Note: the PDK is modified. The flow below ran on IHP SG13G2 with a modified .lib file, in which the cells' delays, pin capacitances and power were randomly rescaled. The results are therefore not those of the original IHP SG13G2. The other PDK files (.lef, .gds, wire RC) are unchanged.

[src/rtl/irq_arbiter.sv]
// Fixed-priority external interrupt controller with request/claim/complete sequencing.
// Define IRQ_ARBITER_MTIMER_EN to add a 64-bit machine timer as source id 31.
module irq_arbiter #(
    parameter int NSRC = 8
) (
    input  logic            clk,
    input  logic            rst,
    input  logic [NSRC-1:0] irq_src,
    input  logic            mie,
    input  logic            trap_taken,
    input  logic            bus_re,
    input  logic            bus_we,
    input  logic [4:0]      bus_addr,
    input  logic [31:0]     bus_wdata,
    output logic [31:0]     bus_rdata,
    output logic            interrupt,
    output logic            busy
);

    typedef enum logic [1:0] {
        IDLE       = 2'd0,
        REQ        = 2'd1,
        WAIT_CLAIM = 2'd2,
        SERVICE    = 2'd3
    } state_t;

    localparam logic [2:0] A_PENDING    = 3'd0;
    localparam logic [2:0] A_ENABLE     = 3'd1;
    localparam logic [2:0] A_CLAIM      = 3'd2;
    localparam logic [2:0] A_COMPLETE   = 3'd3;
    localparam logic [2:0] A_MTIME_LO   = 3'd4;
    localparam logic [2:0] A_MTIME_HI   = 3'd5;
    localparam logic [2:0] A_MTCMP_LO   = 3'd6;
    localparam logic [2:0] A_MTCMP_HI   = 3'd7;
    localparam logic [4:0] TIMER_ID     = 5'd31;

    state_t          state_reg;
    logic [NSRC-1:0] prev_src_reg;
    logic [NSRC-1:0] pending_reg;
    logic [NSRC-1:0] pending_next;
    logic [NSRC-1:0] enable_reg;
    logic [4:0]      in_service_reg;
    logic [31:0]     bus_rdata_reg;
    logic [31:0]     rdata_next;

    logic [2:0]      word_addr;
    logic            claim_rd;
    logic            complete_wr;
    logic            enable_wr;
    logic [4:0]      ext_id;
    logic [4:0]      win_id;
    logic            timer_pend;
    logic [NSRC-1:0] src_rise;
    logic [NSRC-1:0] claim_clr;
    logic            unused_bits;

    assign word_addr   = bus_addr[4:2];
    assign claim_rd    = bus_re && (word_addr == A_CLAIM);
    assign complete_wr = bus_we && (word_addr == A_COMPLETE);
    assign enable_wr   = bus_we && (word_addr == A_ENABLE);
    assign unused_bits = &{1'b0, bus_addr[1:0], bus_wdata};

    // Lowest enabled pending source wins among the external lines.
    always_comb begin
        ext_id = '0;
        for (int i = NSRC - 1; i >= 0; i--) begin
            if (pending_reg[i] && enable_reg[i]) begin
                ext_id = 5'(i + 1);
            end
        end
    end

    assign win_id = timer_pend ? TIMER_ID : ext_id;

    // Claim clears only the external winner; a new edge in the same cycle keeps the bit set.
    for (genvar gi = 0; gi < NSRC; gi++) begin : g_src
        assign src_rise[gi]     = irq_src[gi] & ~prev_src_reg[gi];
        assign claim_clr[gi]    = claim_rd && !timer_pend && (ext_id == 5'(gi + 1));
        assign pending_next[gi] = src_rise[gi] | (pending_reg[gi] & ~claim_clr[gi]);
    end

`ifdef IRQ_ARBITER_MTIMER_EN
    logic [63:0] mtime_reg;
    logic [63:0] mtimecmp_reg;

    assign timer_pend = (mtime_reg >= mtimecmp_reg);

    always_ff @(posedge clk) begin
        if (rst) begin
            mtime_reg    <= '0;
            mtimecmp_reg <= '1;
        end else begin
            if (bus_we && word_addr == A_MTIME_LO) begin
                mtime_reg <= {mtime_reg[63:32], bus_wdata};
            end else if (bus_we && word_addr == A_MTIME_HI) begin
                mtime_reg <= {bus_wdata, mtime_reg[31:0]};
            end else begin
                mtime_reg <= mtime_reg + 64'd1;
            end
            if (bus_we && word_addr == A_MTCMP_LO) begin
                mtimecmp_reg[31:0] <= bus_wdata;
            end
            if (bus_we && word_addr == A_MTCMP_HI) begin
                mtimecmp_reg[63:32] <= bus_wdata;
            end
        end
    end
`else
    assign timer_pend = 1'b0;
`endif

    // Read data reflects state before any same-cycle write.
    always_comb begin
        rdata_next = '0;
        case (word_addr)
            A_PENDING:  rdata_next = 32'(pending_reg);
            A_ENABLE:   rdata_next = 32'(enable_reg);
            A_CLAIM:    rdata_next = 32'(win_id);
            A_COMPLETE: rdata_next = 32'(in_service_reg);
`ifdef IRQ_ARBITER_MTIMER_EN
            A_MTIME_LO: rdata_next = mtime_reg[31:0];
            A_MTIME_HI: rdata_next = mtime_reg[63:32];
            A_MTCMP_LO: rdata_next = mtimecmp_reg[31:0];
            A_MTCMP_HI: rdata_next = mtimecmp_reg[63:32];
`endif
            default:    rdata_next = '0;
        endcase
    end

    always_ff @(posedge clk) begin
        if (rst) begin
            state_reg      <= IDLE;
            prev_src_reg   <= '0;
            pending_reg    <= '0;
            enable_reg     <= '0;
            in_service_reg <= '0;
            bus_rdata_reg  <= '0;
        end else begin
            prev_src_reg <= irq_src;
            pending_reg  <= pending_next;
            if (enable_wr) begin
                enable_reg <= bus_wdata[NSRC-1:0];
            end
            if (bus_re) begin
                bus_rdata_reg <= rdata_next;
            end
            case (state_reg)
                IDLE: begin
                    if (mie && win_id != 5'd0) begin
                        state_reg <= REQ;
                    end
                end
                REQ: begin
                    if (trap_taken) begin
                        state_reg <= WAIT_CLAIM;
                    end else if (win_id == 5'd0 || !mie) begin
                        state_reg <= IDLE;
                    end
                end
                WAIT_CLAIM: begin
                    if (claim_rd) begin
                        if (win_id != 5'd0) begin
                            state_reg      <= SERVICE;
                            in_service_reg <= win_id;
                        end else begin
                            state_reg <= IDLE;
                        end
                    end
                end
                SERVICE: begin
                    if (complete_wr && bus_wdata[4:0] == in_service_reg) begin
                        state_reg      <= IDLE;
                        in_service_reg <= '0;
                    end
                end
                default: state_reg <= IDLE;
            endcase
        end
    end

    assign bus_rdata = bus_rdata_reg;
    assign interrupt = (state_reg == REQ);
    assign busy      = (state_reg == SERVICE);

endmodule

[config.mk]
export PLATFORM = ihp-sg13g2
export DESIGN_NAME = irq_arbiter
export DESIGN_NICKNAME = d
export VERILOG_FILES = /design/src/rtl/irq_arbiter.sv
export SDC_FILE = /design/constraint.sdc
export NUM_CORES = 1
export LEC_CHECK = 0
export ABC_AREA = 1
export CORE_MARGIN = 17
export CORE_UTILIZATION = 58
export CTS_BUF_LIST = sg13g2_buf_8
export CTS_CLUSTER_DIAMETER = 200
export DETAILED_ROUTE_END_ITERATION = 8
export DONT_BUFFER_PORTS = 1
export LIB_FILES = /design/modified/sg13g2_stdcell_typ_1p20V_25C.lib
export MAX_ROUTING_LAYER = Metal4
export PLACE_DENSITY = 0.8
export SLEW_MARGIN = 20
export SYNTH_ARGS = -nofsm -noshare
export SYNTH_HDL_FRONTEND = slang
export SYNTH_SLANG_ARGS = --single-unit
[constraint.sdc]
create_clock -name clk -period 1 [get_ports clk]
set_input_delay 0.1 -clock clk [delete_from_list [all_inputs] [get_ports clk]]
set_output_delay 0.1 -clock clk [all_outputs]
set_load 0.01 [all_outputs]
[ihp-sg13g2_excerpts/config.mk]
# Some lines of ihp-sg13g2/config.mk
# The design's config.mk overrides what is set with ?=.
export DONT_USE_CELLS += \
sg13g2_lgcp_1 \
sg13g2_sighold \
sg13g2_slgcp_1 \
sg13g2_dfrbp_2
export IO_PLACER_V ?= Metal2
export IO_PLACER_H ?= Metal3
export CORE_MARGIN ?= 17.5
export PLACE_DENSITY ?= 0.65
export MIN_ROUTING_LAYER    ?= Metal2
export MAX_ROUTING_LAYER    ?= Metal5
[ihp-sg13g2_excerpts/tech.lef]
# Some lines of ihp-sg13g2/lef/sg13g2_tech.lef
LAYER Metal2
  TYPE ROUTING ;
  DIRECTION VERTICAL ;
  PITCH 0.48 ;
  WIDTH 0.20 ;
END Metal2
LAYER Metal3
  TYPE ROUTING ;
  DIRECTION HORIZONTAL ;
  PITCH 0.42 ;
  WIDTH 0.20 ;
END Metal3
LAYER Metal4
  TYPE ROUTING ;
  DIRECTION VERTICAL ;
  PITCH 0.48 ;
  WIDTH 0.20 ;
END Metal4
LAYER Metal5
  TYPE ROUTING ;
  DIRECTION HORIZONTAL ;
  PITCH 0.42 ;
  WIDTH 0.20 ;
END Metal5
# Some lines of ihp-sg13g2/lef/sg13g2_stdcell.lef
SITE CoreSite
  CLASS CORE ;
  SIZE 0.48 BY 3.78 ;
END CoreSite
[ihp-sg13g2_excerpts/setRC.tcl]
# Some lines of ihp-sg13g2/setRC.tcl
# Resistance in kohm and capacitance in pF, per um of wire. Final timing uses extracted values instead.
set_layer_rc -layer Metal2 -resistance 2.53519E-03 -capacitance 1.69121E-04
set_layer_rc -layer Metal3 -resistance 1.54329E-03 -capacitance 1.82832E-04
set_layer_rc -layer Metal4 -resistance 6.31424E-04 -capacitance 1.66454E-04
set_layer_rc -layer Metal5 -resistance 6.84051E-04 -capacitance 8.57431E-05
set_wire_rc -signal -resistance 2.07259E-03 -capacitance 1.73072E-04
set_wire_rc -clock -resistance 2.48603E-03 -capacitance 1.44812E-04
[ihp-sg13g2_excerpts/modified/cells.lib]
/* modified .lib: these are not the original PDK's values */
/* An excerpt, not the whole library; the values are the modified ones that the flow read. It holds,
   for a selection of cell families, the type with the most instances after synthesis of the first
   run. Some cells of the worst setup path after layout of the first run are included. Some of that
   path's arcs have their delay table, with only the index points near the path's slews and loads.
   The other tables are samples, cut to their first index points. Everything else is left out. */
/* /design/modified/sg13g2_stdcell_typ_1p20V_25C.lib (modified) */
library (sg13g2_stdcell_typ_1p20V_25C) {
  delay_model : table_lookup;
  capacitive_load_unit (1,pf);
  leakage_power_unit : "1pW";
  time_unit : "1ns";
  voltage_unit : "1V";
  input_threshold_pct_fall : 50;
  input_threshold_pct_rise : 50;
  nom_voltage : 1.2;
  output_threshold_pct_fall : 50;
  output_threshold_pct_rise : 50;
  slew_lower_threshold_pct_fall : 20;
  slew_lower_threshold_pct_rise : 20;
  slew_upper_threshold_pct_fall : 80;
  slew_upper_threshold_pct_rise : 80;
  power_lut_template (POWER_7x7ds1) {
    variable_1 : input_transition_time;
    variable_2 : total_output_net_capacitance;
  }
  lu_table_template (TIMING_DELAY_7x7ds1) {
    variable_1 : input_net_transition;
    variable_2 : total_output_net_capacitance;
  }
  power_lut_template (passive_POWER_7x1ds1) {
    variable_1 : input_transition_time;
  }
  cell (sg13g2_a21oi_1) {
    area : 9.072;
    cell_leakage_power : 185.453;
    pin (Y) {
      direction : "output";
      function : "!((A1*A2)+B1)";
    }
    pin (A1) {
      direction : "input";
      capacitance : 0.00385782;
      rise_capacitance : 0.00382198;
      fall_capacitance : 0.00389366;
    }
    pin (A2) {
      direction : "input";
      capacitance : 0.00390335;
      rise_capacitance : 0.00396265;
      fall_capacitance : 0.00384404;
    }
    pin (B1) {
      direction : "input";
      capacitance : 0.00368421;
      rise_capacitance : 0.00377446;
      fall_capacitance : 0.00359397;
    }
  }
  cell (sg13g2_a21oi_2) {
    area : 14.5152;
    pin (Y) {
      direction : "output";
      function : "!((A1*A2)+B1)";
      timing () {
        related_pin : "A2";
        timing_sense : negative_unate;
        timing_type : combinational;
        cell_rise (TIMING_DELAY_7x7ds1) {
          index_1 ("0.0186, 0.0966");
          index_2 ("0.001, 0.0468");
          values ( \
            "0.055075, 0.200581", \
            "0.0848325, 0.236364" \
          );
        }
      }
    }
    pin (A1) {
      direction : "input";
      capacitance : 0.00744069;
      rise_capacitance : 0.00737038;
      fall_capacitance : 0.00751099;
    }
    pin (A2) {
      direction : "input";
      capacitance : 0.00778276;
      rise_capacitance : 0.00789934;
      fall_capacitance : 0.00766618;
    }
    pin (B1) {
      direction : "input";
      capacitance : 0.00721934;
      rise_capacitance : 0.00740051;
      fall_capacitance : 0.00703816;
    }
  }
  cell (sg13g2_and2_1) {
    area : 9.072;
    cell_leakage_power : 200.911;
    pin (X) {
      direction : "output";
      function : "(A*B)";
    }
    pin (A) {
      direction : "input";
      capacitance : 0.00355958;
      rise_capacitance : 0.00356212;
      fall_capacitance : 0.00355704;
    }
    pin (B) {
      direction : "input";
      capacitance : 0.00355057;
      rise_capacitance : 0.0036253;
      fall_capacitance : 0.00347584;
    }
  }
  cell (sg13g2_and2_2) {
    area : 10.8864;
    pin (X) {
      direction : "output";
      function : "(A*B)";
      timing () {
        related_pin : "A";
        timing_sense : positive_unate;
        timing_type : combinational;
        cell_rise (TIMING_DELAY_7x7ds1) {
          index_1 ("0.0186, 0.0966");
          index_2 ("0.001, 0.0468, 0.078");
          values ( \
            "0.0590981, 0.115133, 0.14682", \
            "0.0852782, 0.141919, 0.173605" \
          );
        }
      }
    }
    pin (A) {
      direction : "input";
      capacitance : 0.0035541;
      rise_capacitance : 0.0035597;
      fall_capacitance : 0.00354848;
    }
    pin (B) {
      direction : "input";
      capacitance : 0.00357451;
      rise_capacitance : 0.00365597;
      fall_capacitance : 0.00349304;
    }
  }
  cell (sg13g2_buf_1) {
    area : 7.2576;
    cell_leakage_power : 131.277;
    pin (X) {
      direction : "output";
      function : "A";
    }
    pin (A) {
      direction : "input";
      capacitance : 0.00242183;
      rise_capacitance : 0.00245322;
      fall_capacitance : 0.00239043;
    }
  }
  cell (sg13g2_buf_2) {
    area : 9.072;
    pin (X) {
      direction : "output";
      function : "A";
      timing () {
        related_pin : "A";
        timing_sense : positive_unate;
        timing_type : combinational;
        cell_fall (TIMING_DELAY_7x7ds1) {
          index_1 ("0.0186, 0.0966");
          index_2 ("0.001, 0.0468, 0.078");
          values ( \
            "0.0470067, 0.0943774, 0.121434", \
            "0.0749431, 0.123315, 0.150436" \
          );
        }
      }
    }
    pin (A) {
      direction : "input";
      capacitance : 0.00280261;
      rise_capacitance : 0.00284941;
      fall_capacitance : 0.00275581;
    }
  }
  cell (sg13g2_dfrbpq_1) {
    area : 48.9888;
    cell_leakage_power : 1015.93;
    pin (Q) {
      direction : "output";
      function : "IQ";
    }
    pin (CLK) {
      direction : "input";
      capacitance : 0.00321283;
      rise_capacitance : 0.00344445;
      fall_capacitance : 0.00294261;
      internal_power () {
        rise_power (passive_POWER_7x1ds1) {
          index_1 ("0.0186, 0.0966");
          values ( \
            "0.00850604, 0.00820859" \
          );
        }
      }
    }
    pin (D) {
      direction : "input";
      capacitance : 0.00164676;
      rise_capacitance : 0.00163505;
      fall_capacitance : 0.00165848;
    }
    pin (RESET_B) {
      direction : "input";
      capacitance : 0.00590053;
      rise_capacitance : 0.00591204;
      fall_capacitance : 0.00589092;
    }
    ff (IQ,IQN) {
      clear : "RESET_B'";
      clocked_on : "CLK";
      next_state : "D";
    }
  }
  cell (sg13g2_dfrbpq_2) {
    area : 50.8032;
    pin (Q) {
      direction : "output";
      function : "IQ";
      timing () {
        related_pin : "CLK";
        timing_sense : non_unate;
        timing_type : rising_edge;
        cell_fall (TIMING_DELAY_7x7ds1) {
          index_1 ("0.0186, 0.0966");
          index_2 ("0.001, 0.0468, 0.078");
          values ( \
            "0.131769, 0.181044, 0.20874", \
            "0.161455, 0.210672, 0.238399" \
          );
        }
      }
    }
    pin (CLK) {
      direction : "input";
      capacitance : 0.00322371;
      rise_capacitance : 0.00345572;
      fall_capacitance : 0.00295302;
    }
    pin (D) {
      direction : "input";
      capacitance : 0.001651;
      rise_capacitance : 0.00163946;
      fall_capacitance : 0.00166256;
    }
    pin (RESET_B) {
      direction : "input";
      capacitance : 0.00595164;
      rise_capacitance : 0.00596365;
      fall_capacitance : 0.00594162;
    }
    ff (IQ,IQN) {
      clear : "RESET_B'";
      clocked_on : "CLK";
      next_state : "D";
    }
  }
  cell (sg13g2_inv_1) {
    area : 5.4432;
    cell_leakage_power : 105.215;
    pin (Y) {
      direction : "output";
      function : "!(A)";
      timing () {
        related_pin : "A";
        timing_sense : negative_unate;
        timing_type : combinational;
        cell_fall (TIMING_DELAY_7x7ds1) {
          index_1 ("0.0186, 0.0966, 0.174");
          index_2 ("0.001, 0.0234, 0.039");
          values ( \
            "0.0145152, 0.0526682, 0.0778238", \
            "0.0289695, 0.0860305, 0.113502", \
            "0.036797, 0.110883, 0.143206" \
          );
        }
      }
    }
    pin (A) {
      direction : "input";
      capacitance : 0.00289612;
      rise_capacitance : 0.00294839;
      fall_capacitance : 0.00284387;
    }
  }
  cell (sg13g2_nand2_1) {
    area : 7.2576;
    cell_leakage_power : 89.3702;
    pin (Y) {
      direction : "output";
      function : "!(A*B)";
      internal_power () {
        related_pin : "B";
        rise_power (POWER_7x7ds1) {
          index_1 ("0.0186, 0.0966, 0.174");
          index_2 ("0.001, 0.0234");
          values ( \
            "0.0012468, 0.0013411", \
            "0.00114929, 0.00125409", \
            "0.00122365, 0.00121467" \
          );
        }
      }
    }
    pin (A) {
      direction : "input";
      capacitance : 0.0040403;
      rise_capacitance : 0.0040987;
      fall_capacitance : 0.00398191;
    }
    pin (B) {
      direction : "input";
      capacitance : 0.00416937;
      rise_capacitance : 0.00433444;
      fall_capacitance : 0.00400428;
    }
  }
  cell (sg13g2_nand3_1) {
    area : 9.072;
    pin (Y) {
      direction : "output";
      function : "!(A*B*C)";
      timing () {
        related_pin : "A";
        timing_sense : negative_unate;
        timing_type : combinational;
        cell_rise (TIMING_DELAY_7x7ds1) {
          index_1 ("0.0186, 0.0966");
          index_2 ("0.001, 0.0234");
          values ( \
            "0.0215196, 0.0750852", \
            "0.0414071, 0.111189" \
          );
        }
      }
    }
    pin (A) {
      direction : "input";
      capacitance : 0.00403168;
      rise_capacitance : 0.00408204;
      fall_capacitance : 0.00398132;
    }
    pin (B) {
      direction : "input";
      capacitance : 0.00421329;
      rise_capacitance : 0.00436087;
      fall_capacitance : 0.0040657;
    }
    pin (C) {
      direction : "input";
      capacitance : 0.00417084;
      rise_capacitance : 0.00434035;
      fall_capacitance : 0.00400133;
    }
  }
  cell (sg13g2_nor2_1) {
    area : 7.2576;
    cell_leakage_power : 83.7527;
    pin (Y) {
      direction : "output";
      function : "!(A+B)";
    }
    pin (A) {
      direction : "input";
      capacitance : 0.00349678;
      rise_capacitance : 0.00346401;
      fall_capacitance : 0.00352956;
    }
    pin (B) {
      direction : "input";
      capacitance : 0.00335692;
      rise_capacitance : 0.00344169;
      fall_capacitance : 0.00327214;
    }
  }
  cell (sg13g2_nor2_2) {
    area : 10.8864;
    pin (Y) {
      direction : "output";
      function : "!(A+B)";
      timing () {
        related_pin : "B";
        timing_sense : negative_unate;
        timing_type : combinational;
        cell_rise (TIMING_DELAY_7x7ds1) {
          index_1 ("0.0186, 0.0966, 0.174");
          index_2 ("0.001, 0.0234");
          values ( \
            "0.0313715, 0.10031", \
            "0.0521007, 0.134574", \
            "0.0627675, 0.163229" \
          );
        }
      }
    }
    pin (A) {
      direction : "input";
      capacitance : 0.00667382;
      rise_capacitance : 0.00662124;
      fall_capacitance : 0.0067264;
    }
    pin (B) {
      direction : "input";
      capacitance : 0.00644497;
      rise_capacitance : 0.00661379;
      fall_capacitance : 0.00627614;
    }
  }
  cell (sg13g2_o21ai_1) {
    area : 9.072;
    cell_leakage_power : 172.23;
    pin (Y) {
      direction : "output";
      function : "!((A1+A2)*B1)";
      timing () {
        related_pin : "A2";
        timing_sense : negative_unate;
        timing_type : combinational;
        cell_rise (TIMING_DELAY_7x7ds1) {
          index_1 ("0.0186, 0.0966");
          index_2 ("0.001, 0.0234, 0.039");
          values ( \
            "0.0561444, 0.207709, 0.310787", \
            "0.0843815, 0.241912, 0.345327" \
          );
        }
      }
      internal_power () {
        related_pin : "B1";
        rise_power (POWER_7x7ds1) {
          index_1 ("0.0186, 0.0966");
          index_2 ("0.001, 0.0234");
          values ( \
            "0.00188149, 0.00245205", \
            "0.0017111, 0.00218983" \
          );
        }
      }
    }
    pin (A1) {
      direction : "input";
      capacitance : 0.00367499;
      rise_capacitance : 0.00377596;
      fall_capacitance : 0.00357402;
    }
    pin (A2) {
      direction : "input";
      capacitance : 0.00364125;
      rise_capacitance : 0.00384502;
      fall_capacitance : 0.00343749;
    }
    pin (B1) {
      direction : "input";
      capacitance : 0.0034985;
      rise_capacitance : 0.00359659;
      fall_capacitance : 0.00340041;
    }
  }
  cell (sg13g2_tiehi) {
    area : 7.2576;
    cell_leakage_power : 84.1958;
    pin (L_HI) {
      direction : "output";
      function : "1";
    }
  }
  cell (sg13g2_xnor2_1) {
    area : 14.5152;
    cell_leakage_power : 257.092;
    pin (Y) {
      direction : "output";
      function : "!(A^B)";
      timing () {
        related_pin : "A";
        timing_sense : non_unate;
        timing_type : combinational;
        cell_rise (TIMING_DELAY_7x7ds1) {
          index_1 ("0.0186, 0.0966, 0.174");
          index_2 ("0.001, 0.0234");
          values ( \
            "0.056028, 0.192007", \
            "0.0843959, 0.22514", \
            "0.102019, 0.253758" \
          );
        }
      }
    }
    pin (A) {
      direction : "input";
      capacitance : 0.00562179;
      rise_capacitance : 0.00565498;
      fall_capacitance : 0.0055886;
    }
    pin (B) {
      direction : "input";
      capacitance : 0.00508831;
      rise_capacitance : 0.00510961;
      fall_capacitance : 0.00506701;
    }
  }
}
# results with the modified .lib
# Word-level counts from Yosys, hierarchy flattened
# Index checks and enable logic that the tools add are counted.
[classes]
n_eq_ne = 20
multipliers = 0
muxes = 20
bitwise = 40
n_div = 0
shift = 0
n_lt_le_gt_ge = 0
n_reduce_logical = 30
n_addsub = 0
[op_table]
columns = ["operator", "n"]
rows = [
  ["$mux 5", 9],
  ["$pmux 8 s4", 1],
  ["$logic_and 1x1->1", 21],
  ["$eq 5x3->1 const B", 4],
  ["$and 1x1->1", 16],
  ["$not 1->1", 16],
  ["$mux 2", 6],
  ["$eq 5x2->1 const B", 2],
  ["$pmux 5 s2", 1],
  ["$mux 4", 2],
  ["$or 1x1->1", 8],
  ["$pmux 2 s4", 1],
  ["$reduce_and 4->1", 2],
  ["$eq 3x2->1 const B", 2],
  ["$ne 2x2->1 const B", 3],
  ["$eq 5x1->1 const B", 1],
  ["$eq 5x4->1 const B", 1],
  ["$eq 5x5->1", 1],
  ["$logic_not 5->1", 1],
  ["$reduce_bool 5->1", 1],
  ["$eq 2x2->1 const B", 2],
  ["$eq 3x1->1 const B", 1],
  ["$logic_not 3->1", 1],
  ["$ne 3x2->1 const B", 1],
  ["other kinds (6)", 6],
]
[word_totals]
mem_bits_ro = 0
memories = 0
elab_cells = 116
in_bits = 51
ramBits = 0
ff_bits = 63
output_inout_bits = 34
latchBits = 0

# Logic depth before layout (Yosys ltp)
# Gate-level depths: netlist of the first run.
[logic_depth]
ltp_word = 14
ltp_mapped = 15
ltp_nobuf = 15

# Worst setup path before layout of the first run
# OpenSTA, ideal clock, no wires.
[synth_path]
path_type = "reg2reg"
startpoint = "register pending_reg[5]"
endpoint = "register in_service_reg[0]"
period_less_slack_ns = 1.051
setup_ns = 0.097
path_buffers = 0
slack_ns = -0.051
required_time_ns = 0.903
path_stages_with_launch = 12
t_arrival_ns = 0.953
path_cell_list = "dfrbpq_1 > nand2_2 > nand2_1 > inv_2 > nand2_2 > o21ai_1 > nand4_1 > nor2_2 > inv_1 > nand3_1 > nand2_1 > a21oi_2"
[synth_via]
elab_chain_cells = 10
elab_cells_between_ends = 13
cone_classes = "eq/ne: 1; mux: 9; reduce/logical: 3"
[synth_lines]
columns = ["item", "line", "source"]
rows = [
  ["start, declared", "39", "logic [NSRC-1:0] pending_reg;"],
  ["start signal, assigned", "140", "pending_reg <= pending_next;"],
  ["$logic_and 1x1->1 (*)", "67", "if (pending_reg[i] && enable_reg[i]) begin"],
  ["$mux 5 (*) (6 in a row)", "67", ""],
  ["$reduce_bool 5->1 or $mux 5 (tied branches)", "162", "if (win_id != 5'd0) begin"],
  ["$ne 2x2->1 (no line) or $mux 5 (tied branches)", "n/a", ""],
  ["$reduce_and 4->1 (no line) or $pmux 5 s2 (tied branches)", "n/a", ""],
  ["end signal, assigned", "164", "in_service_reg <= win_id;"],
  ["end, declared", "42", "logic [4:0] in_service_reg;"],
]
# Mark *: on every way between the ends. The rest lies on a longest branch, timed or not. The select of a mux whose other input is x is not followed.
# A chain may end at the register's enable or synchronous reset.

# Worst setup path after layout of the first run
[layout_path]
startpoint = "register enable_reg[4]"
endpoint = "register in_service_reg[1]"
[layout_via]
elab_chain_cells = 9
elab_cells_between_ends = 12
cone_classes = "eq/ne: 1; mux: 8; reduce/logical: 3"
[layout_lines]
columns = ["item", "line", "source"]
rows = [
  ["start, declared", "41", "logic [NSRC-1:0] enable_reg;"],
  ["start signal, assigned", "142", "enable_reg <= bus_wdata[NSRC-1:0];"],
  ["$logic_and 1x1->1 (*)", "67", ""],
  ["$mux 5 (*) (5 in a row)", "67", ""],
  ["$reduce_bool 5->1 or $mux 5 (tied branches)", "162", ""],
  ["$ne 2x2->1 (no line) or $mux 5 (tied branches)", "n/a", ""],
  ["$reduce_and 4->1 (no line) or $pmux 5 s2 (tied branches)", "n/a", ""],
]
# Marks and branches as above.

# Use of the excerpt's cells after synthesis of the first run
[synth_cells_by_type]
columns = ["lib_cell", "n", "total_area_um2"]
rows = [
  ["nand2_1", 49, 355.6],
  ["dfrbpq_1", 38, 1861.6],
  ["inv_1", 38, 206.8],
  ["buf_1", 29, 210.5],
  ["o21ai_1", 25, 226.8],
  ["nand3_1", 16, 145.2],
  ["and2_1", 12, 108.9],
  ["a21oi_1", 10, 90.7],
  ["nor2_1", 9, 65.3],
  ["a21oi_2", 4, 58.1],
  ["nor2_2", 2, 21.8],
  ["xnor2_1", 1, 14.5],
  ["and2_2", 1, 10.9],
  ["buf_2", 1, 9.1],
  ["tiehi", 1, 7.3],
  ["types not in the excerpt (12)", 53, 544.1],
  ["all cells", 289, 3937.0],
]

# Worst setup path after layout of the first run, arc by arc
# With extracted wires. A load is pins plus wire; the timer also models wire resistance, so a delay can differ from the table's value at that load.
[layout_path_start]
path_type = "reg2reg"
launch_clock_arrival_ns = 0.1287
[layout_arcs]
columns = ["lib_cell", "pins", "edges", "wire_delay_in_ns", "input_slew_ns", "fanout", "load_cap_pF", "arc_delay_ns"]
rows = [
  ["dfrbpq_2", "CLK->Q", "rise->fall", 0.0000, 0.0214, 2, 0.0152, 0.1480],
  ["nand2_2", "A->Y", "fall->rise", 0.0002, 0.0287, 2, 0.0115, 0.0325],
  ["and2_2", "A->X", "rise->rise", 0.0001, 0.0308, 3, 0.0243, 0.0915],
  ["nand2_2", "A->Y", "rise->fall", 0.0004, 0.0468, 2, 0.0082, 0.0440],
  ["o21ai_1", "A2->Y", "fall->rise", 0.0001, 0.0339, 2, 0.0115, 0.1332],
  ["nand4_1", "A->Y", "rise->fall", 0.0002, 0.1384, 1, 0.0056, 0.1119],
  ["buf_2", "A->X", "fall->fall", 0.0001, 0.0938, 3, 0.0177, 0.0915],
  ["nor2_2", "B->Y", "fall->rise", 0.0002, 0.0314, 2, 0.0084, 0.0581],
  ["inv_1", "A->Y", "rise->fall", 0.0001, 0.0530, 1, 0.0060, 0.0312],
  ["nand3_1", "A->Y", "fall->rise", 0.0000, 0.0220, 1, 0.0085, 0.0406],
  ["buf_4", "A->X", "rise->rise", 0.0001, 0.0492, 4, 0.0412, 0.0923],
  ["nand2_2", "A->Y", "rise->fall", 0.0006, 0.0434, 1, 0.0091, 0.0449],
  ["a21oi_2", "A2->Y", "fall->rise", 0.0001, 0.0353, 1, 0.0042, 0.0718],
]
[layout_path_end]
t_arrival_ns = 1.1224
required_time_ns = 1.0298
slack_ns = -0.0926

# results with the modified .lib
==> results_dict.tcl, run 1 <==
set metrics [dict create \
    outcome "finished with violations" \
    violations "negative setup slack" \
    hold_path_startpoint "rst" \
    final-setup-viol-count 6 \
    reg2reg_from "enable_reg[4]" \
    finalClockSkew_ns 0.00332 \
    tightest_slew_ns 0.185 \
    synth_area_um2 3940 \
    yosys_register_bits 38 \
    die_w_um 116 \
    path_cells "nand2_2 -> and2_2 -> nand2_2 -> o21ai_1 -> nand4_1 -> buf_2 -> nor2_2 -> inv_1 -> nand3_1 -> buf_4 -> nand2_2 -> a21oi_2" \
    clkSinkCount 38 \
    start_util_pct 60.4 \
    ys.flop_type "dfrbpq_1" \
    syn_inst 289 \
    synth.largest_area_cell "dfrbpq_1" \
    drv_fanout 0 \
    via_count 2061 \
    yosysMostFrequentCell "nand2_1" \
    relSlewSlack_pct 92.6 \
    grt_use_metal2_pct 23.1 \
    dp_cells 369 \
    multiInputGateArea_um2 1680 \
    min_path_type "in -> reg" \
    grt_util_metal4_pct 0.175 \
    grt_pass1_wl_um 12900 \
    fp-row-count 21 \
    netlist.area_leader.share_pct 47.3 \
    grt_max_degree 15 \
    layout.cells.non_filler 391 \
    layout-drive-gt1-share_pct 15.3 \
    worstRegToRegCells 12 \
    wire_per_inst_um 20.9 \
    first_pass_iters 4 \
    grt_remaining_overflow 0 \
    place_congestion 0.584 \
    worst_path_most_repeated_cell "nand2_2" \
    hold_end "in_service_reg[0]" \
    start_kind "flip-flop" \
    area_delta_synth_final_pct 24.9 \
    synth-seq-area-share_pct 47.3 \
    min_path_cells 1 \
    antenna_left 0 \
    maxSlewViolCount 0 \
    numCtsBuffers 9 \
    diodes 0 \
    ctsHoldBuffers 0 \
    metal3_usage_pct 12.7 \
    top_usage_layer "Metal2" \
    clk_pin_slew_ns 0.02 \
    cp_slowest_cell "dfrbpq_2" \
    cap_viol_max_count 0 \
    crit_buf_inv 3 \
    worst_slack_ns -0.0926 \
    place_area_um2 4520 \
    pre_cts_slack_ns -0.129 \
    cts-root-buf "buf_8" \
    die_h_um 116 \
    drcViolationCount 0 \
    worstPathMaxFanout 4 \
    ioPinCount 85 \
    holdWs_ns 0.0152 \
    fmax_mhz 915 \
    power.total_mw 3.10 \
    numPortBuffers 0 \
    synthTopCellsByCount "nand2_1 (49), dfrbpq_1 (38), inv_1 (38)" \
    antenna_found_initial 0 \
    first_global_vias 2082 \
    ir_worst_vdd_mv 14.7 \
    dp_hpwl_um 6250 \
    cts_buffer_depth 2 \
    clk_latency_ns 0.13 \
    critical_path_class "reg -> reg" \
    coreArea_um2 6520 \
    routed_wl_um 8170 \
    cp_slowest_stage_delay_ns 0.15 \
    ys_warn_count 1 \
    rsz0062_at_grt "true" \
    fin_nets 442 \
    cp.depth 12 \
    r2r_slack_ns -0.09 \
    cts_max_level 3 \
    first_iter_violations 132 \
    period_minus_slack_ns 1.09 \
    worstPathArrival_ns 1.12 \
    tns_ns -0.505 \
    cp.required_ns 1.03 \
    crit_family "simple AND/OR/NAND/NOR gates" \
    power_density_nw_per_um2 631 \
    synth_area_leaders "dfrbpq_1 (47%), nand2_1 (9.0%), o21ai_1 (5.8%)" \
    r2r_end "in_service_reg[1]" \
    end_kind "flip-flop" \
    cts_tree "done" \
    finalHoldViolations 0 \
    fin_crit_sh_pct 109 \
    post_drt_via_cell_ratio 5.27 \
    design_area_um2 4920 \
    regArea_um2 1870 \
    die-area_um2 13500 \
    fin_util_pct 75.5 \
    syn_avg_cell_area_um2 13.6 \
    fill_cells 321 \
    leakage_nw 179 \
    ys_types 27 \
    grt_usage_pct 12.1 \
    num_tap_cells 0 \
]
==> report_power, final <==
part | total (mW) | switching [mW] | internal, mW
logic | 0.450 | 0.316 | 0.134
registers | 1.73 | 0.0459 | 1.68
clock network | 0.926 | 0.438 | 0.489
total | 3.10 | 0.799 | 2.30
==> cells by family (layout without fill, tap and decap cells) <==
group | after synthesis | count (layout) | synth area share (%)
other | 2 | 62 | 0.369
flip-flops | 38 | 38 | 47.3
AO/OA/AOI/OAI | 50 | 50 | 12.8
AND/OR/NAND/NOR | 127 | 127 | 27.6
XOR/XNOR | 2 | 2 | 0.737
buffers and inverters | 70 | 112 | 11.2
==> metal layers <==
metal   routed length, um  up-vias
Metal1                  -     1077
Metal2               4410      923
Metal3               3400       61
Metal4                355        0
Metal5                  0        -
==> repair_timing <==
item                       4_1_cts  5_1_grt
gates resized for setup         14       12
setup endpoints to repair        6       12
pin swaps                       18       13
setup buffers                    9        7
==> cell type report <==
class / instances / share of cell area [%]
flip-flops and latches: 38 / 38.1
tie cells: 62 / 9.15
clock buffers: 9 / 4.32
repair buffers: 61 / 9.45
clock inverters: 2 / 0.221
multi-input cells: 179 / 34.2
inverters: 40 / 4.58
==> placed cells by master, fill, tap and decap left out, types with 5 or more instances in the layout <==
cell      netlist  layout
a21o_1          5       5
a21oi_1        10       9
a21oi_2         4       5
a22oi_1         6       6
and2_1         12      12
buf_1          29      52
buf_2           1       8
buf_8           0       9
dfrbpq_1       38      31
dfrbpq_2        0       7
inv_1          38      38
nand2_1        49      40
nand2_2         9      18
nand2b_1       15      15
nand3_1        16      16
nor2_1          9       9
o21ai_1        25      25
tiehi           1      38
tielo           1      24
==> worst max path at each step <==
| stage | from | endpoint |
|---|---|---|
| 3_5_place_dp | in_service_reg[3] | in_service_reg[1] |
| 4_1_cts | enable_reg[6] | state_reg[1] |
| 2_1_floorplan | pending_reg[5] | in_service_reg[0] |
| 6_report | enable_reg[4] | in_service_reg[1] |
| 3_3_place_gp | enable_reg[6] | in_service_reg[2] |
| 5_1_grt | enable_reg[5] | in_service_reg[3] |
(Power assumes the default switching activity.)
==> run 2, diff against run 1 <==
--- a/config.mk
+++ b/config.mk
@@ -6,15 +6,15 @@
 export NUM_CORES = 1
 export LEC_CHECK = 0
 export ABC_AREA = 1
-export CORE_MARGIN = 17
-export CORE_UTILIZATION = 58
+export BUFFER_PORTS_ARGS = -buffer_cell sg13g2_buf_2
+export CORE_MARGIN = 24
+export CORE_UTILIZATION = 47
 export CTS_BUF_LIST = sg13g2_buf_8
 export CTS_CLUSTER_DIAMETER = 200
 export DETAILED_ROUTE_END_ITERATION = 8
-export DONT_BUFFER_PORTS = 1
 export LIB_FILES = /design/modified/sg13g2_stdcell_typ_1p20V_25C.lib
 export MAX_ROUTING_LAYER = Metal4
-export PLACE_DENSITY = 0.8
+export PLACE_DENSITY = 0.79
 export SLEW_MARGIN = 20
 export SYNTH_ARGS = -nofsm -noshare
 export SYNTH_HDL_FRONTEND = slang
# results with the modified .lib
==> run 2 against run 1 <==
Effect of this change:
- the flow still finishes with violations (negative setup slack)
- register-to-register slack barely moved
- global-route usage fell by 3.0 points
- sequential cell count did not move
- clock power rose by 0.9%
- cell area rose by 7.4%
- sequential power barely moved
- wire length rose by 11%
- hold slack improved by 0.078 ns
- via count rose by 0.87%
- critical path type unchanged
- critical endpoint unchanged
- largest cell class unchanged
==> results_dict.tcl, run 2 (synthesis gave the netlist of run 1 again) <==
set metrics [dict create \
    outcome "finished with violations" \
    violations "negative setup slack" \
    area_delta_synth_final_pct 34.1 \
    finalClockSkew_ns 0.00355 \
    via_count 2079 \
    holdWs_ns 0.0932 \
    dp_hpwl_um 7470 \
    worstPathMaxFanout 4 \
    period_minus_slack_ns 1.09 \
    drv_fanout 0 \
    grt_max_degree 9 \
    antenna_left 0 \
    grt_usage_pct 9.11 \
    wire_per_inst_um 21.0 \
    first_iter_violations 107 \
    start_kind "flip-flop" \
    place_congestion 0.618 \
    end_kind "flip-flop" \
    regArea_um2 1880 \
    ctsHoldBuffers 0 \
    cp_slowest_stage_delay_ns 0.15 \
    first_global_vias 2233 \
    multiInputGateArea_um2 1670 \
    die_h_um 140 \
    cts_max_level 3 \
    critical_path_class "reg -> reg" \
    reg2reg_from "enable_reg[6]" \
    final_common_cell "buf_1" \
    numCtsBuffers 9 \
    maxSlewViolCount 0 \
    cts-root-buf "buf_8" \
    fp-row-count 23 \
    start_util_pct 49.7 \
    clk_pin_slew_ns 0.02 \
    numPortBuffers 34 \
    antenna_found_initial 0 \
    routed_wl_um 9040 \
    design_area_um2 5280 \
    leakage_nw 276 \
    worst_slack_ns -0.0944 \
    post_drt_via_cell_ratio 4.82 \
    drcViolationCount 0 \
    fin_crit_sh_pct 109 \
    die_w_um 140 \
    tightest_slew_ns 0.207 \
    num_tap_cells 0 \
    cp_slowest_cell "dfrbpq_2" \
    fmax_mhz 914 \
    ioPinCount 85 \
    path_cells "nand2_2 -> buf_1 -> inv_1 -> nand2_1 -> nand2_1 -> nand2_1 -> nand2_2 -> nand2_2 -> nand4_1 -> buf_4 -> nor2_2 -> nor3_1 -> buf_2 -> nand2b_1 -> a21oi_2" \
    fin_nets 482 \
    final-setup-viol-count 6 \
    finalHoldViolations 0 \
    startpoint "enable_reg[6]" \
    first_pass_iters 4 \
    place_area_um2 4910 \
    diodes 0 \
    die-area_um2 19500 \
    clk_latency_ns 0.13 \
    cp.required_ns 1.03 \
    ir_worst_vdd_mv 6.19 \
    cts_tree "done" \
    layout_common_cells "buf_1 (57), buf_2 (41), inv_1 (39), nand2_1 (39), tiehi (38)" \
    min_path_type "in -> reg" \
    grt_remaining_overflow 0 \
    worstPathArrival_ns 1.12 \
    rsz0062_at_grt "true" \
    layout-drive-gt1-share_pct 22.0 \
    coreArea_um2 7930 \
    clkSinkCount 38 \
    cap_viol_max_count 0 \
    grt_pass1_wl_um 14100 \
    power_density_nw_per_um2 598 \
    cts_buffer_depth 2 \
    fill_cells 425 \
    relSlewSlack_pct 91.7 \
    hold_path_startpoint "irq_src[1]" \
]
## run 2: repair_timing
item / in CTS / in global routing
hold endpoints to repair: 0 / 0
resized for setup: 8 / 17
cloned: 0 / 0
setup buffers: 5 / 4
endpoints found under the setup margin: 6 / 13
pin swaps: 15 / 14
## run 2: final timing paths
kind / to / slack (ns) / cells past startpoint
max: in_service_reg[1] / -0.09 / 15
min: prev_src_reg[1] / 0.09 / 2
max reg2reg: in_service_reg[1] / -0.09 / 15
min reg2reg: enable_reg[7] / 0.25 / 2
## run 2: area by class of cell
class	instances	area share (%)
clock buffers	9	4.02
clock inverters	2	0.206
inverters	40	4.23
tie cells	62	8.52
flip-flops and latches	38	35.5
repair buffers	101	15.9
multi-input cells	179	31.6
## run 2: per-stage QoR
stage / util, % / instances / setup slack (ns) / TNS, ns / power (mW)
global placement: 62.0 / 413 / -0.0989 / -0.456 / 2.17
finish: 66.6 / 431 / -0.0944 / -0.511 / 3.16
detailed placement: 62.0 / 413 / -0.125 / -0.643 / 2.20
CTS: 65.5 / 429 / -0.0916 / -0.525 / 3.15
floorplan: - / 349 / -0.0383 / -0.192 / 2.03
global route: 66.6 / 431 / -0.191 / -1.18 / 3.33
## run 2: layer usage
layer / global-route usage (%) / vias to the layer above / wire, um
Metal5: - / - / 0
Metal4: 0 / 0 / 265
Metal3: 9.79 / 42 / 3730
Metal2: 17.3 / 887 / 5040
Metal1: - / 1150 / -
## run 2: report_power, final
part           total (mW)  internal [mW]  switching (mW)
Combinational       0.500          0.160           0.340
Sequential           1.73           1.68          0.0449
Clock               0.934          0.489           0.445
## run 2: critical path, delay by kind of cell (launching register included)
family                 cells  cell delay (ns)
AOI/OAI and AO/OA          1             0.08
buffers and inverters      4             0.24
DFF                        1             0.15
and+or+nand+nor           10             0.50
==> run 3, diff against run 2 <==
--- a/config.mk
+++ b/config.mk
@@ -7,14 +7,13 @@
 export LEC_CHECK = 0
 export ABC_AREA = 1
 export BUFFER_PORTS_ARGS = -buffer_cell sg13g2_buf_2
-export CORE_MARGIN = 24
-export CORE_UTILIZATION = 47
+export CORE_MARGIN = 20
+export CORE_UTILIZATION = 37
 export CTS_BUF_LIST = sg13g2_buf_8
 export CTS_CLUSTER_DIAMETER = 200
 export DETAILED_ROUTE_END_ITERATION = 8
 export LIB_FILES = /design/modified/sg13g2_stdcell_typ_1p20V_25C.lib
 export MAX_ROUTING_LAYER = Metal4
-export PLACE_DENSITY = 0.79
 export SLEW_MARGIN = 20
 export SYNTH_ARGS = -nofsm -noshare
 export SYNTH_HDL_FRONTEND = slang
# results with the modified .lib
==> run 3 against run 2 <==
Effect of this change:
- the flow still finishes with violations (negative setup slack)
- combinational power up 0.8%
- first-iteration DRC count down 30%
- wire length down 6.9%
- maximum frequency down 0.53%
- via count down 2.2%
- total power up 0.40%
- critical path depth down 3
- setup slack worse by 0.0058 ns
- clock power up 1%
- sequential power about the same
- clock-buffer cell count unchanged
- critical endpoint unchanged
==> results_dict.tcl, run 3 (synthesis gave the netlist of run 1 again) <==
set metrics [dict create \
    outcome "finished with violations" \
    violations "negative setup slack" \
    critical_path_class "reg -> reg" \
    antenna_left 0 \
    worst_slack_ns -0.100 \
    coreArea_um2 10100 \
    fin_nets 483 \
    leakage_nw 469 \
    clk_latency_ns 0.13 \
    tightest_slew_ns 0.207 \
    cap_viol_max_count 0 \
    dr_wl_metal3_um 3600 \
    min_path_type "in -> reg" \
    clkSinkCount 38 \
    power.total_mw 3.17 \
    drv_fanout 0 \
    maxSlewViolCount 0 \
    final-setup-viol-count 6 \
    rsz0062_at_grt "true" \
    fin_crit_sh_pct 110 \
    drcViolationCount 0 \
    r2r_slack_ns -0.10 \
    clk_pin_slew_ns 0.02 \
    finalHoldViolations 0 \
    worstRegToRegCells 12 \
    finalClockSkew_ns 0.00481 \
    diodes 0 \
    place_area_um2 4910 \
    cts_max_level 3 \
    wire_per_inst_um 19.5 \
    ir_worst_vdd_mv 8.29 \
    final_common_cell "buf_1" \
    numPortBuffers 34 \
    min_path_cells 2 \
    period_minus_slack_ns 1.10 \
    wl_metal2_um 4670 \
    routed_wl_um 8420 \
    cts_buffer_depth 2 \
    num_tap_cells 0 \
    cts-root-buf "buf_8" \
    worstPathMaxFanout 4 \
    fp-row-count 26 \
    fill_cells 601 \
    die-area_um2 20500 \
    dp_hpwl_um 6820 \
    reg2reg_from "enable_reg[4]" \
    fmax_mhz 909 \
    power_density_nw_per_um2 600 \
    place_congestion 0.604 \
    area_delta_synth_final_pct 34.2 \
    grt_max_degree 9 \
    start_util_pct 39.0 \
    grt_remaining_overflow 0 \
    grt_pass1_wl_um 13100 \
    pre_cts_slack_ns -0.0974 \
    metal4_length_um 151 \
    relSlewSlack_pct 91.7 \
    design_area_um2 5280 \
    layout.cells.non_filler 432 \
    end_kind "flip-flop" \
    grt_usage_pct 8.14 \
    cp.required_ns 1.03 \
    first_iter_violations 75 \
    ioPinCount 85 \
    die_w_um 143 \
    die_h_um 143 \
    start_kind "flip-flop" \
    first_pass_iters 4 \
    dp_cells 413 \
    hold_end "prev_src_reg[3]" \
    antenna_found_initial 0 \
    first_global_vias 2168 \
    tns_ns -0.517 \
    post_drt_via_cell_ratio 4.71 \
    layout_common_cells "buf_1 (59), nand2_1 (42), buf_2 (40)" \
    via_count 2033 \
    worstPathArrival_ns 1.13 \
    numCtsBuffers 9 \
    layout-drive-gt1-share_pct 21.5 \
    cts_tree "done" \
    r2r_end "in_service_reg[1]" \
    hold_path_startpoint "irq_src[3]" \
]
## run 3: worst max-delay path, stage by stage (launching register included)
cell      delay, ns
dfrbpq_2       0.15
nand2_2        0.03
and2_2         0.09
nand2_2        0.05
o21ai_1        0.13
nand4_1        0.12
buf_4          0.09
nor2_2         0.07
inv_1          0.03
nand3_1        0.03
buf_4          0.09
nand2_2        0.05
a21oi_2        0.06
## run 3: stage by stage
stage | util, % | hold WS, ns
2_1_floorplan | - | 0.177
3_3_place_gp | 48.7 | 0.229
3_5_place_dp | 48.7 | 0.229
4_1_cts | 51.3 | 0.0854
5_1_grt | 52.3 | 0.0885
6_report | 52.3 | 0.0953
## run 3: what timing repair did
action | 4_1_cts | 5_1_grt
endpoints found under the hold margin | 0 | 0
setup buffers | 4 | 5
hold buffers | 0 | 0
pin swaps | 13 | 10
setup endpoints to repair | 6 | 13
resized for setup | 5 | 17
cloned | 0 | 0
## run 3: area by class of cell
cell class                 count  area [um^2]  area share (%)
clock buffer                   9          212            4.02
clock inverter                 2         10.9           0.206
inverter                      40          223            4.22
multi-input combinational    179         1680            31.8
sequential                    38         1870            35.5
tie                           62          450            8.52
timing repair buffer         102          835            15.8
## run 3: how the worst max path moves through the flow
stage	slack [ns]	cells past startpoint	endpoint	from
2_1_floorplan	-0.04	11	in_service_reg[0]	pending_reg[5]
3_3_place_gp	-0.06	11	in_service_reg[2]	in_service_reg[3]
3_5_place_dp	-0.1	12	in_service_reg[1]	enable_reg[5]
4_1_cts	-0.09	15	state_reg[1]	enable_reg[6]
5_1_grt	-0.17	14	state_reg[1]	enable_reg[4]
6_report	-0.10	12	in_service_reg[1]	enable_reg[4]
## run 3: report_power, final
part,internal (mW),switching (mW)
sequential,1.68,0.0426
combinational,0.168,0.336
clock,0.489,0.457
total,2.34,0.835
## run 3: per-layer routing
metal | global-route usage, % | vias up | share of wire (%)
Metal5 | - | - | 0
Metal3 | 9.23 | 29 | 43
Metal2 | 14.8 | 849 | 55
Metal1 | - | 1155 | -
Metal4 | 0 | 0 | 1.8
